[src/rtl/generic_fifo_stream_drain_if.sv]
// Read-port and output-stream signals of the FIFO drain stage.
// The master side is the drain; the slave side is the FIFO plus the downstream consumer.
interface generic_fifo_stream_drain_if #(
  parameter int unsigned DATA_WIDTH = 32
);
  logic                  fifo_empty;
  logic                  fifo_read;
  logic [DATA_WIDTH-1:0] fifo_read_data;
  logic                  out_valid;
  logic                  out_ready;
  logic [DATA_WIDTH-1:0] out_data;

  modport master (
    input  fifo_empty, fifo_read_data, out_ready,
    output fifo_read, out_valid, out_data
  );

  modport slave (
    output fifo_empty, fifo_read_data, out_ready,
    input  fifo_read, out_valid, out_data
  );
endinterface

[src/rtl/generic_fifo_stream_drain.sv]
// Drains generic_fifo into a registered valid/ready stream.
// A 2-entry buffer hides the FIFO's one-cycle read latency and sustains 1 word/clk.
module generic_fifo_stream_drain #(
  parameter int unsigned DATA_WIDTH  = 32,
  parameter int unsigned COUNT_WIDTH = 16
) (
  input  logic                       clk,
  input  logic                       reset_poweron_n,
  input  logic                       clear,
  generic_fifo_stream_drain_if.master bus,
  output logic [COUNT_WIDTH-1:0]     xfer_count,
  output logic                       busy
);

  logic [DATA_WIDTH-1:0]  data_q [2];
  logic [DATA_WIDTH-1:0]  data_d [2];
  logic [1:0]             buf_cnt_q, buf_cnt_d;
  logic                   inflight_q, inflight_d;
  logic                   drop_q, drop_d;
  logic [COUNT_WIDTH-1:0] xfer_count_q, xfer_count_d;

  logic       pop;
  logic       cap;
  logic       overflow;
  logic [2:0] occ;

  always_comb begin
    pop           = (buf_cnt_q != 2'd0) & bus.out_ready;
    occ           = {1'b0, buf_cnt_q} + {2'b00, inflight_q};
    // Reads are issued only while buffered plus in-flight words, net of this pop, stay below 2.
    bus.fifo_read = reset_poweron_n & ~clear & ~bus.fifo_empty
                    & ((occ - {2'b00, pop}) < 3'd2);
    cap           = inflight_q & ~drop_q;

    data_d       = data_q;
    buf_cnt_d    = buf_cnt_q;
    overflow     = 1'b0;
    inflight_d   = bus.fifo_read;
    drop_d       = clear & inflight_q;
    xfer_count_d = xfer_count_q + COUNT_WIDTH'(pop);

    if (pop) begin
      data_d[0] = data_q[1];
      buf_cnt_d = buf_cnt_q - 2'd1;
    end
    // Capture lands at the tail left after any same-edge pop, keeping strict FIFO order.
    if (cap) begin
      if (buf_cnt_d == 2'd0) begin
        data_d[0] = bus.fifo_read_data;
      end else begin
        data_d[1] = bus.fifo_read_data;
      end
      overflow  = (buf_cnt_d == 2'd2);
      buf_cnt_d = buf_cnt_d + 2'd1;
    end

    if (clear) begin
      buf_cnt_d    = '0;
      xfer_count_d = '0;
    end
  end

  always_ff @(posedge clk) begin
    if (!reset_poweron_n) begin
      data_q[0]    <= '0;
      data_q[1]    <= '0;
      buf_cnt_q    <= '0;
      inflight_q   <= 1'b0;
      drop_q       <= 1'b0;
      xfer_count_q <= '0;
    end else begin
      data_q       <= data_d;
      buf_cnt_q    <= buf_cnt_d;
      inflight_q   <= inflight_d;
      drop_q       <= drop_d;
      xfer_count_q <= xfer_count_d;
    end
  end

  assign bus.out_valid = (buf_cnt_q != 2'd0);
  assign bus.out_data  = data_q[0];
  assign xfer_count    = xfer_count_q;
  assign busy          = (buf_cnt_q != 2'd0) | inflight_q;

  a_no_overflow: assert property (@(posedge clk) disable iff (!reset_poweron_n)
    !overflow && (buf_cnt_q <= 2'd2));

endmodule
[src/flat_wrapper.sv]
// flat-port wrapper written by rule: the top's interface ports become plain ports
module generic_fifo_stream_drain_flat 
#(
  parameter int unsigned DATA_WIDTH  = 32,
  parameter int unsigned COUNT_WIDTH = 16
)
  (clk, reset_poweron_n, clear, xfer_count, busy, bus_fifo_empty, bus_fifo_read_data, bus_out_ready, bus_fifo_read, bus_out_valid, bus_out_data);
  generic_fifo_stream_drain_if #(.DATA_WIDTH(DATA_WIDTH)) bus_i ();
  input  logic clk;
  input  logic reset_poweron_n;
  input  logic clear;
  output logic [COUNT_WIDTH-1:0] xfer_count;
  output logic busy;
  input wire logic [$bits(bus_i.fifo_empty)-1:0] bus_fifo_empty;
  input wire logic [$bits(bus_i.fifo_read_data)-1:0] bus_fifo_read_data;
  input wire logic [$bits(bus_i.out_ready)-1:0] bus_out_ready;
  output wire logic [$bits(bus_i.fifo_read)-1:0] bus_fifo_read;
  output wire logic [$bits(bus_i.out_valid)-1:0] bus_out_valid;
  output wire logic [$bits(bus_i.out_data)-1:0] bus_out_data;
  assign bus_i.fifo_empty = bus_fifo_empty;
  assign bus_i.fifo_read_data = bus_fifo_read_data;
  assign bus_i.out_ready = bus_out_ready;
  assign bus_fifo_read = bus_i.fifo_read;
  assign bus_out_valid = bus_i.out_valid;
  assign bus_out_data = bus_i.out_data;
  generic_fifo_stream_drain #(.DATA_WIDTH(DATA_WIDTH), .COUNT_WIDTH(COUNT_WIDTH)) u_core (.clk(clk), .reset_poweron_n(reset_poweron_n), .clear(clear), .bus(bus_i), .xfer_count(xfer_count), .busy(busy));
endmodule
[config.mk]
export PLATFORM = ihp-sg13g2
export DESIGN_NAME = generic_fifo_stream_drain_flat
export DESIGN_NICKNAME = d
export VERILOG_FILES = /design/src/rtl/generic_fifo_stream_drain_if.sv /design/src/rtl/generic_fifo_stream_drain.sv /design/src/flat_wrapper.sv
export SDC_FILE = /design/constraint.sdc
export NUM_CORES = 1
export LEC_CHECK = 0
export BUFFER_PORTS_ARGS = -buffer_cell sg13g2_buf_2
export CORE_UTILIZATION = 45
export DETAILED_ROUTE_END_ITERATION = 8
export PLACE_DENSITY = 0.8
export RECOVER_POWER = 50
export SLEW_MARGIN = 5
export SYNTH_ARGS = -nofsm -noshare
export SYNTH_HDL_FRONTEND = slang
export SYNTH_SLANG_ARGS = --single-unit
[constraint.sdc]
create_clock -name clk -period 1.5 [get_ports clk]
set_clock_uncertainty 0.1 [all_clocks]
set_input_delay 0.375 -clock clk [delete_from_list [all_inputs] [get_ports clk]]
set_output_delay 0.375 -clock clk [all_outputs]
set_load 0.05 [all_outputs]
After elaboration in Yosys (flattened, before gate mapping) --
Index checks and enable logic that the tools add are counted.
Storage, ports and cells: bits in registers 84, input port bits 37, output and inout port bits 51, logic and storage cells 34
Operators by class: add/subtract/negate cells 5, $lt $le $gt $ge 1, multiplexer cells 6, bitwise gates (word level) 12, reduce and logical (&&, ||, !) cells 4
Operators by type and width (number):
- 32-bit 2-to-1 mux | 3
- 64-bit 2-to-1 mux | 1
- 16-bit by 1-bit adder with 16-bit output | 1
- 1-bit bitwise AND | 6
- 1-bit inverter | 5
- 2-bit 2-to-1 mux | 2
- 2-bit by 1-bit adder with 3-bit output | 1
- 3-bit by 2-bit less-than comparator with 1-bit output, second input constant | 1
- 3-bit by 1-bit subtractor with 3-bit output | 1
- 2-bit by 1-bit adder with 2-bit output, second input constant | 1
- 2-bit logical NOT | 1
- 2-bit AND reduction | 1
- 2-bit nonzero test | 1
- 2-bit OR reduction | 1
- 2-bit by 1-bit subtractor with 2-bit output, second input constant | 1
- 1-bit OR | 1

Logic depth before layout (Yosys ltp) --
Gate-level depths: netlist of run 1.
depth after elaboration 6, gate-level depth with buffers 7, gate-level depth less buffers 5

Least setup slack after synthesis of run 1 --
OpenSTA, ideal clock, no wires.
path type input-to-output, start point input port reset_poweron_n, end point output port bus_fifo_read, data arrival time 1185 ps, data required time 1025 ps, slack -160 ps, stages on the path 4, buffers on the path 2, cells stage by stage buf_1 > nand2b_1 > buf_1 > nor3_1
On the way: word-level cells in the longest chain between the ends 3
RTL lines:
- from (decl) | RTL line flat_wrapper.sv:10 | input logic reset_poweron_n;
- 1-bit bitwise AND (2 in a row) | RTL line generic_fifo_stream_drain.sv:31 | bus.fifo_read = reset_poweron_n & ~clear & ~bus.fifo_empty
- 1-bit bitwise AND | RTL line generic_fifo_stream_drain.sv:32 | & ((occ - {2'b00, pop}) < 3'd2);
- to (decl) | RTL line flat_wrapper.sv:17 | output wire logic [$bits(bus_i.fifo_read)-1:0] bus_fifo_read;
No other way between the ends.

Worst setup path after layout of run 1 --
start point register u_core.buf_cnt_q[0], end point output port bus_fifo_read
On the way: word-level cells in the longest chain between the ends 5, elaborated cells on any way between the ends 6, classes of those cells add/sub (2); order compare (1); bitwise (2); reduce/logical (1)
RTL lines:
- from (decl) | RTL line generic_fifo_stream_drain.sv:17 | logic [1:0] buf_cnt_q, buf_cnt_d;
- from (signal assigned) | RTL line generic_fifo_stream_drain.sv:73 | buf_cnt_q <= buf_cnt_d;
- parallel branches: the longest is 2 deep, another holds 2-bit by 1-bit adder with 3-bit output
- 3-bit by 1-bit subtractor with 3-bit output * | RTL line generic_fifo_stream_drain.sv:32
- 3-bit by 2-bit less-than comparator with 1-bit output * | RTL line generic_fifo_stream_drain.sv:32
- 1-bit bitwise AND * | RTL line generic_fifo_stream_drain.sv:32
Every way passes the cells marked *.

==> summary.md, run 1 <==
| Metric | Value |
|---|---|
| Tap Cells | 0 |
| Syn_area_per_cell | 20.0 um^2 |
| # diodes | 0 |
| Max Fclk | between 600 and 700 MHz |
| Reg clk slew, reported paths | 0.04 ns |
| Mapped cell area | about 8000 um^2 |
| Maxcap violations | 0 |
| Total core area | approximately 17,000 um^2 |
| Layout Cells excl Fill | a little under 600 |
| Outcome | complete, but fails checks |
| IO buf count | 87 |
| Relative slew slack | 0.911 |
| Post-route design area | 9750 um^2 |
| Pin count of the biggest net entering global routing | 17 |
| Yosys cell types | 30 |
| Synth top area cells | dfrbpq_1 52%, mux2_1 22%, and2_1 7.5%, buf_1 4.1%, nor2_1 1.5% |
| Crit Path Max Fanout | 4 |
| Final Total Pwr | 0.00479 W |
| Post-CTS Hold Buffers | 0 |
| CTS tree | done |
| Chip Height | 168 um |
| Top FF cell, synth | dfrbpq_1 |
| DR iter-0 viols | 132 |
| Seq cells post-synth | 84 |
| Static leakage | 517 nW |
| Yosys warns | 1 |
| Post-DP HPWL | 10,500 um |
| Worst setup EP type | output pin |
| Drt drc | 0 |
| Final Max Slew Viols | 0 |
| CP arrival | 1.06 ns |
| Post-route minimum period | 1.53 ns |
| Starting Density | 0.469 |
| HP Class | input pin to flop |
| Most common cell in the synthesized netlist | mux2_1 |
| Area share of the largest cell type after synthesis | 0.516 |
| First-pass DRT Iterations | 4 |
| Area after DPL | approximately 9000 um^2 |
| FP Rows | 34 |
| Setup Viol. Count Final | 1 |
| Layout area overhead | 22.2% |
| Total CTS buffers | 17 |
| RSZ-0062 raised after global routing | yes |
| Number of global-route vias before repair | 3,233 |
| DRT Wirelength | 13,700 um |
| Share of cells above drive strength 1 | 0.220 |
| Final setup margin | -0.0336 ns |
| CTS H-tree lvls | 4 |
| Via density | approximately 5.1 |
| Nets | 613 |
| Pwr Density | 491 nW/um^2 |
| First-pass GRT wire length | between 20,000 and 25,000 um |
| Total gr overflow | 0 |
| GRT Util Overall | 0.0673 |
| Clock net sink count | 84 |
| Startpoint Class | flop |
| Peak VDD IR | 11,000 uV |
| Post-synthesis sequential area ratio | 0.516 |
| Clk root buf | buf_4 |
| Initial antenna violation count | 0 |
| Commonest cells in the netlist | 98 x mux2_1, 84 x dfrbpq_1, 66 x and2_1 |
| Final ANT Viol Nets | 0 |
| Die area | 28,300 um^2 |
| CP required | 1.02 ns |
| Worst Tran Pin Value | between 0.2 and 0.25 ns |
| Crit Path Class | flop to output pin |
| Max-fanout violation count | 1 |
| Fin. Hold Viols | 0 |
| Vias | 2,966 |
| Clock buffer depth | 2 |
| Io pins | a little under 90 |
| Area occupied by multi-input gates | roughly 3300 um^2 |
| Failing checks | max-fanout violations, negative setup slack |
| Hold slack | 0.0693 ns |
| Cells after Synth | 400 |
| Finished Core Util | 0.573 |
| Crit share post-route | 1.02 |
| Chip width | 168 um |
| Inst Count DP | 546 |
| Worst-skew pair later-pin latency | 0.34 ns |
| # fillers | 886 |
| WL/cell | between 20 and 25 um |
| Final GP Congestion | 0.490 |
| Yosys top cell by area | dfrbpq_1 |
| Reg area | ~4100 um^2 |
==> critical path, stage by stage, from the launching register on <==
cell and delay [ns]:
dfrbpq_2 0.20, buf_1 0.10, a21oi_1 0.11, a21oi_2 0.07, nor3_2 0.13, buf_8 0.11
==> metal layers <==
layer   routed length (um)  track usage  up-vias
Metal1                   -            -     1659
Metal2                7910        0.178     1280
Metal3                5720        0.100       27
Metal4                  86     0.000322        0
Metal5                   0            0        -
==> cell families (layout without fill, tap and decap cells) <==
group | Yosys count | in the layout | share of synthesized area
AO/OA/AOI/OAI | 18 | 18 | 0.0205
XOR/XNOR | 10 | 10 | 0.0182
buffers and inverters | 66 | 169 | 0.0764
flip-flops | 84 | 84 | 0.516
multiplexers | 98 | 98 | 0.223
other | 1 | 84 | 0.000909
AND/OR/NAND/NOR | 123 | 123 | 0.146
==> final cells by class <==
| type | instances | area share |
|---|---|---|
| Clock buffer | 17 | 0.0402 |
| Clock inverter | 12 | 0.00670 |
| Inverter | 7 | 0.00391 |
| Multi-Input combinational cell | 249 | 0.335 |
| Sequential cell | 84 | 0.423 |
| Tie cell | 84 | 0.0625 |
| Timing Repair Buffer | 133 | 0.129 |
==> registers in the layout, indices dropped and copies added, names as in the netlist <==
signal	cells
u_core.bus.out_data	32
u_core.data_q	32
u_core.inflight_q	1
u_core.drop_q	1
u_core.xfer_count	16
u_core.buf_cnt_q	2
==> per-stage QoR <==
stage               setup WS (ns)  TNS [ns]
floorplan                  0.0536         0
global placement          -0.0150   -0.0842
detailed placement        -0.0317    -0.176
CTS                       -0.0862    -0.215
global route              -0.0960    -0.416
finish                    -0.0336   -0.0336
==> path summary, 6_finish.rpt <==
check | from | to | cells after the start | slack (ns)
hold reg to reg | u_core.inflight_q | u_core.drop_q | 1 | 0.20
setup reg to reg | u_core.buf_cnt_q[0] | u_core.bus.out_data[26] | 8 | 0.03
hold / removal | bus_fifo_empty | u_core.inflight_q | 2 | 0.07
setup / recovery | u_core.buf_cnt_q[0] | bus_fifo_read | 5 | -0.03
==> timing repair <==
item | 4_1_cts | 5_1_grt
pin swaps | 1 | 4
gates resized for setup | 4 | 7
hold endpoints to repair | 0 | 0
setup buffers | 0 | 11
endpoints found under the setup margin | 3 | 3
==> power breakdown <==
| part | switching (W) | internal [W] | total (W) |
|---|---|---|---|
| clock network | 0.000600 | 0.000829 | 0.00143 |
| registers | 0.0000120 | 0.00307 | 0.00308 |
| logic | 0.000158 | 0.000118 | 0.000276 |
| total | 0.000770 | 0.00402 | 0.00479 |
==> cell usage in the layout (no fill, tap or decap), drive strengths merged, types with 2 or more instances in the layout <==
cell	count
nand2	7
xnor2	6
and3	2
dfrbpq	84
xor2	4
nand3	6
mux2	98
nor3	4
and4	2
nand4	4
tiehi	84
o21ai	9
inv	19
nor4	5
nor2	17
and2	66
or3	2
a21oi	9
nor2b	3
buf	150
nand3b	2
Power figures use the tool's default switching activity.
==> run 2, diff against run 1 <==
Settings changed: CORE_UTILIZATION 45 to 49, PLACE_DENSITY 0.8 to 0.85.
==> summary.md, run 2 (synthesized netlist as in run 1, its figures left out) <==
| Metric | Value |
|---|---|
| Outcome | complete, but fails checks |
| Failing checks | max-fanout violations |
| R2R cell count | 7 |
| Worst Tran Pin Value | 0.354 ns |
| Setup Viol. Count Final | 0 |
| Final Total Pwr | 0.00477 W |
| Final GP Congestion | about 0.5 |
| Inst Count DP | 547 |
| Worst setup EP type | output pin |
| Crit path max-delay family | flip-flops |
| CP cell instances | o21ai_1, a21oi_2, nor3_2, buf_8 |
| Crit Path Class | flop to output pin |
| Final Max Slew Viols | 0 |
| Comb power frac | 0.057 |
| Slowest Stage Delay on Critical Path | 0.21 ns |
| Commonest non-fill, non-tap cell in the layout | mux2_1 |
| Post-DP HPWL | 10,900 um |
| Chip width | around 160 um |
| Metal2 WL | 8080 um |
| Relative slew slack | 0.859 |
| Tap Cells | 0 |
| Part of the power in registers | 0.646 |
| Internal power | 0.00401 W |
| Pin count of the biggest net entering global routing | 17 |
| RSZ-0062 raised after global routing | yes |
| HP Class | input pin to flop |
| Reg clk slew, reported paths | roughly 0.040 ns |
| Maxcap violations | 0 |
| CP arrival | 1.00 ns |
| Layout area overhead | 19.8% |
| Net Switching | 0.000760 W |
| # diodes | 0 |
| Pwr Density | 498 nW/um^2 |
| IO buf count | 87 |
| FP Rows | 33 |
| Max-fanout violation count | 1 |
| Final ANT Viol Nets | 0 |
| Total CTS buffers | 17 |
| Metal4 Wirelength | between 100 and 150 um |
| Post-route minimum period | 1.47 ns |
| DR iter-0 viols | 111 |
| Initial antenna violation count | 0 |
| Min-Delay Path Depth | 2 |
| CP required | 1.02 ns |
| Top sig layer | Metal4 |
| DRT Wirelength | ~14,000 um |
| Clock net sink count | 84 |
| Switching share of total power | 0.159 |
| WL/cell | 23.8 um |
| CTS H-tree lvls | 4 |
| Layout Cells excl Fill | 578 |
| Crit Path Max Fanout | 5 |
| Most frequent cells in the layout | 98 x mux2_1, 84 x tiehi, 81 x dfrbpq_1 |
| Chip Height | roughly 160 um |
| Clock Power Share | 0.297 |
| GRT Util Overall | 0.0735 |
| Share of cells above drive strength 1 | 0.149 |
| Via density | around 5.2 |
| Peak VDD IR | 17,800 uV |
| First-pass DRT Iterations | 4 |
| Routed wl Metal3 | 5530 um |
| Clock buffer depth | 2 |
| Finished Core Util | 0.603 |
| Io pins | 88 |
| Worst-skew pair later-pin latency | 0.33 ns |
| Static leakage | 448 nW |
| CTS tree | done |
| Critical Path Stages | 4 |
| Clk root buf | buf_4 |
| Starting Density | 0.503 |
| First-pass GRT wire length | 21,900 um |
| Die area | ~26,000 um^2 |
| Startpoint Class | flop |
| Drt drc | 0 |
| CP max stage cell | dfrbpq_2 |
| Total gr overflow | 0 |
| Max Fclk | 679 MHz |
| Crit share post-route | 0.982 |
| Total core area | 15,900 um^2 |
| Fin. Hold Viols | 0 |
| Nets | 605 |
| Number of global-route vias before repair | 3,229 |
| Bufs and invs on worst path | 1 |
| Vias | 2,995 |
-- run 2: changes by cell type in the layout (fill, tap and decap cells not counted), sizes merged --
| cell | previous run | this run |
|---|---|---|
| buf | 150 | 142 |
-- run 2: per-stage QoR --
stage	hold WS, ns	area, um^2	worst slack [ns]	TNS (ns)
floorplan	0.190	8590	0.0536	0
global placement	0.210	9150	0.0213	0
detailed placement	0.215	9150	-0.00343	-0.00366
CTS	0.0622	9650	0.00211	0
global route	0.0456	9570	-0.0488	-0.0506
finish	0.0748	9570	0.0267	0
-- run 2: worst paths after layout --
| kind | start | to | slack, ns |
|---|---|---|---|
| setup / recovery | u_core.buf_cnt_q[0] | bus_fifo_read | 0.03 |
| hold / removal | bus_fifo_empty | u_core.inflight_q | 0.07 |
| setup reg to reg | u_core.buf_cnt_q[0] | u_core.data_q[14] | 0.09 |
| hold reg to reg | u_core.inflight_q | u_core.drop_q | 0.21 |
-- run 2: what timing repair did --
item,4_1_cts,5_1_grt
pin swaps,2,3
hold buffers,0,0
gates cloned,0,0
resized for setup,7,1
setup buffers,2,0
endpoints found under the setup margin,3,2
-- run 2: layout make-up --
class                      instances  area (um^2)
clock buffer                      17          392
clock inverter                    12         65.3
fill                             817         6300
inverter                           7         38.1
multi-input combinational        249         3250
sequential                        84         4120
tie                               84          610
timing repair buffer             125         1090
-- run 2: metal layers --
layer | global-route usage | vias up
Metal5 | 0 | -
Metal4 | 0 | 0
Metal3 | 0.106 | 28
Metal2 | 0.198 | 1320
Metal1 | - | 1647
-- run 2: worst register-to-register path: stages (launching register included) --
cell	delay, ns
dfrbpq_2	0.21
buf_1	0.11
nor2b_1	0.21
o21ai_1	0.12
buf_2	0.14
buf_2	0.16
mux2_1	0.16
and2_1	0.09
-- run 2: power by group through the flow --
stage / logic, W / registers, W / clock network [W]
CTS: 0.000275 / 0.00308 / 0.00146
global route: 0.000296 / 0.00308 / 0.00154
detailed placement: 0.000270 / 0.00311 / 0
finish: 0.000271 / 0.00308 / 0.00142
floorplan: 0.000198 / 0.00311 / 0
global placement: 0.000265 / 0.00311 / 0
==> run 3, diff against run 2 <==
Settings changed: ABC_CLOCK_PERIOD_IN_PS set to 1500, PLACE_DENSITY 0.85 to 0.73.
==> summary.md, run 3 (synthesized netlist as in run 1, its figures left out) <==
| Metric | Value |
|---|---|
| Static leakage | 438 nW |
| Part of the power in registers | 0.643 |
| Inst Count DP | 547 |
| Maxcap violations | 0 |
| Most frequent cells in the layout | 98 x mux2_1, 93 x buf_2, 84 x tiehi |
| Pwr Density | approximately 500 nW/um^2 |
| IO buf count | between 80 and 90 |
| Final Max Slew Viols | 0 |
| Relative slew slack | 0.905 |
| Crit Path Max Fanout | 6 |
| Nets | 615 |
| Total core area | between 15,000 and 20,000 um^2 |
| Crit Path Class | flop to output pin |
| First-pass DRT Iterations | 4 |
| Failing checks | max-fanout violations, negative setup slack |
| # diodes | 0 |
| Hold Crit Endpoint | u_core.inflight_q |
| Die area | approximately 26,000 um^2 |
| CP arrival | about 1.1 ns |
| Post-CTS Hold Buffers | 0 |
| Chip width | 163 um |
| Final ANT Viol Nets | 0 |
| Worst setup EP type | output pin |
| R2R setup slack | 0.12 ns |
| Clock Power Share | 0.298 |
| Min-Delay Path Depth | 2 |
| Max-fanout violation count | 1 |
| Reg clk slew, reported paths | 0.04 ns |
| Clock buffer depth | 2 |
| WL/cell | 23.3 um |
| Total gr overflow | 0 |
| Commonest non-fill, non-tap cell in the layout | mux2_1 |
| Initial antenna violation count | 0 |
| FP Rows | 33 |
| Fin. Hold Viols | 0 |
| Post-route design area | 9810 um^2 |
| Metal2 WL | 7860 um |
| Via density | slightly above 5 |
| Io pins | 88 |
| Crit share post-route | 1.02 |
| DRT Wirelength | 13,700 um |
| Setup Viol. Count Final | 1 |
| First-pass GRT wire length | 21,800 um |
| Vias | 3,022 |
| CTS H-tree lvls | 4 |
| Reg2reg start | u_core.buf_cnt_q[1] |
| Outcome | complete, but fails checks |
| RSZ-0062 raised after global routing | yes |
| Number of global-route vias before repair | between 3k and 4k |
| Switching share of total power | 0.161 |
| Max Fclk | 654 MHz |
| Tap Cells | 0 |
| CP required | ~1 ns |
| Total CTS buffers | 17 |
| Starting Density | 0.503 |
| DR iter-0 viols | 116 |
| Metal4 Wirelength | between 80 and 90 um |
| Net Switching | approximately 0.00077 W |
| Area after DPL | 9210 um^2 |
| GRT Util Overall | 0.0728 |
| Final GP Congestion | approximately 0.5 |
| Clk root buf | buf_4 |
| Post-route minimum period | 1.53 ns |
| Routed wl Metal3 | 5740 um |
| Post-DP HPWL | 10,500 um |
| Drt drc | 0 |
| Worst R2R End | u_core.bus.out_data[11] |
| Hold slack | 0.0779 ns |
| Setup_tns | -0.0302 ns |
| Chip Height | 163 um |
| Comb power frac | 0.058 |
| Layout area overhead | 22.9% |
| Peak VDD IR | 7100 uV |
| Worst Tran Pin Value | 0.239 ns |
| CTS tree | done |
| Final Total Pwr | 0.00479 W |
| Worst-skew pair later-pin latency | ~0.33 ns |
| Min-Delay Startpoint | bus_fifo_empty |
| R2R cell count | 8 |
| Share of cells above drive strength 1 | 0.228 |
| Final setup margin | -0.0302 ns |
| HP Class | input pin to flop |
| Internal power | 0.00402 W |
| Layout Cells excl Fill | 588 |
| Pin count of the biggest net entering global routing | 17 |
| Clock net sink count | 84 |
| Startpoint Class | flop |
-- run 3: cell types whose count changed in the layout (fill, tap and decap cells not counted), sizes merged --
cell  previous run  this run
buf            142       152
-- run 3: worst max-delay path by stage --
stage | from | slack (ns) | to | cells after the start
after floorplan | reset_poweron_n | 0.05 | bus_fifo_read | 4
after global placement | bus_out_ready | 0.07 | u_core.bus.out_data[1] | 7
after detailed placement | bus_out_ready | 0.03 | u_core.bus.out_data[11] | 7
after CTS | u_core.buf_cnt_q[1] | -0.05 | bus_fifo_read | 5
after global routing | u_core.buf_cnt_q[1] | -0.10 | bus_fifo_read | 5
final | u_core.buf_cnt_q[1] | -0.03 | bus_fifo_read | 5
-- run 3: routing by layer --
| layer | GRT usage | up-vias | share of wire |
|---|---|---|---|
| Metal4 | 0.000347 | 0 | 0.0064 |
| Metal5 | 0 | - | 0 |
| Metal1 | - | 1671 | - |
| Metal3 | 0.111 | 20 | 0.42 |
| Metal2 | 0.189 | 1331 | 0.57 |
-- run 3: area by class of cell --
class / count / area, um^2
clock buffer: 17 / 392
clock inverter: 12 / 65.3
fill: 812 / 6050
inverter: 7 / 38.1
multi-input combinational: 249 / 3270
sequential: 84 / 4120
tie: 84 / 610
timing repair buffer: 135 / 1320
-- run 3: repair_timing --
| action | CTS | global route |
|---|---|---|
| setup buffers | 0 | 12 |
| endpoints found under the setup margin | 3 | 3 |
| gates resized for setup | 5 | 6 |
| cloned | 0 | 0 |
| pin swaps | 0 | 3 |
-- run 3: metrics by stage --
step / util / setup WS, ns
floorplan: - / 0.0536
global placement: 0.580 / 0.0749
detailed placement: 0.580 / 0.0279
CTS: 0.611 / -0.0501
global route: 0.618 / -0.104
finish: 0.618 / -0.0302
-- run 3: power by group through the flow --
stage / combinational [W] / sequential, W / clock, W
finish: 0.000279 / 0.00308 / 0.00143
global route: 0.000306 / 0.00308 / 0.00157
CTS: 0.000276 / 0.00308 / 0.00147
detailed placement: 0.000273 / 0.00311 / 0
global placement: 0.000267 / 0.00311 / 0
floorplan: 0.000198 / 0.00311 / 0
-- run 3: worst max-delay path, cell delays in order (launching register included) --
cell	delay, ns
dfrbpq_2	0.22
buf_8	0.09
o21ai_1	0.05
a21oi_2	0.10
nor3_2	0.15
buf_8	0.13
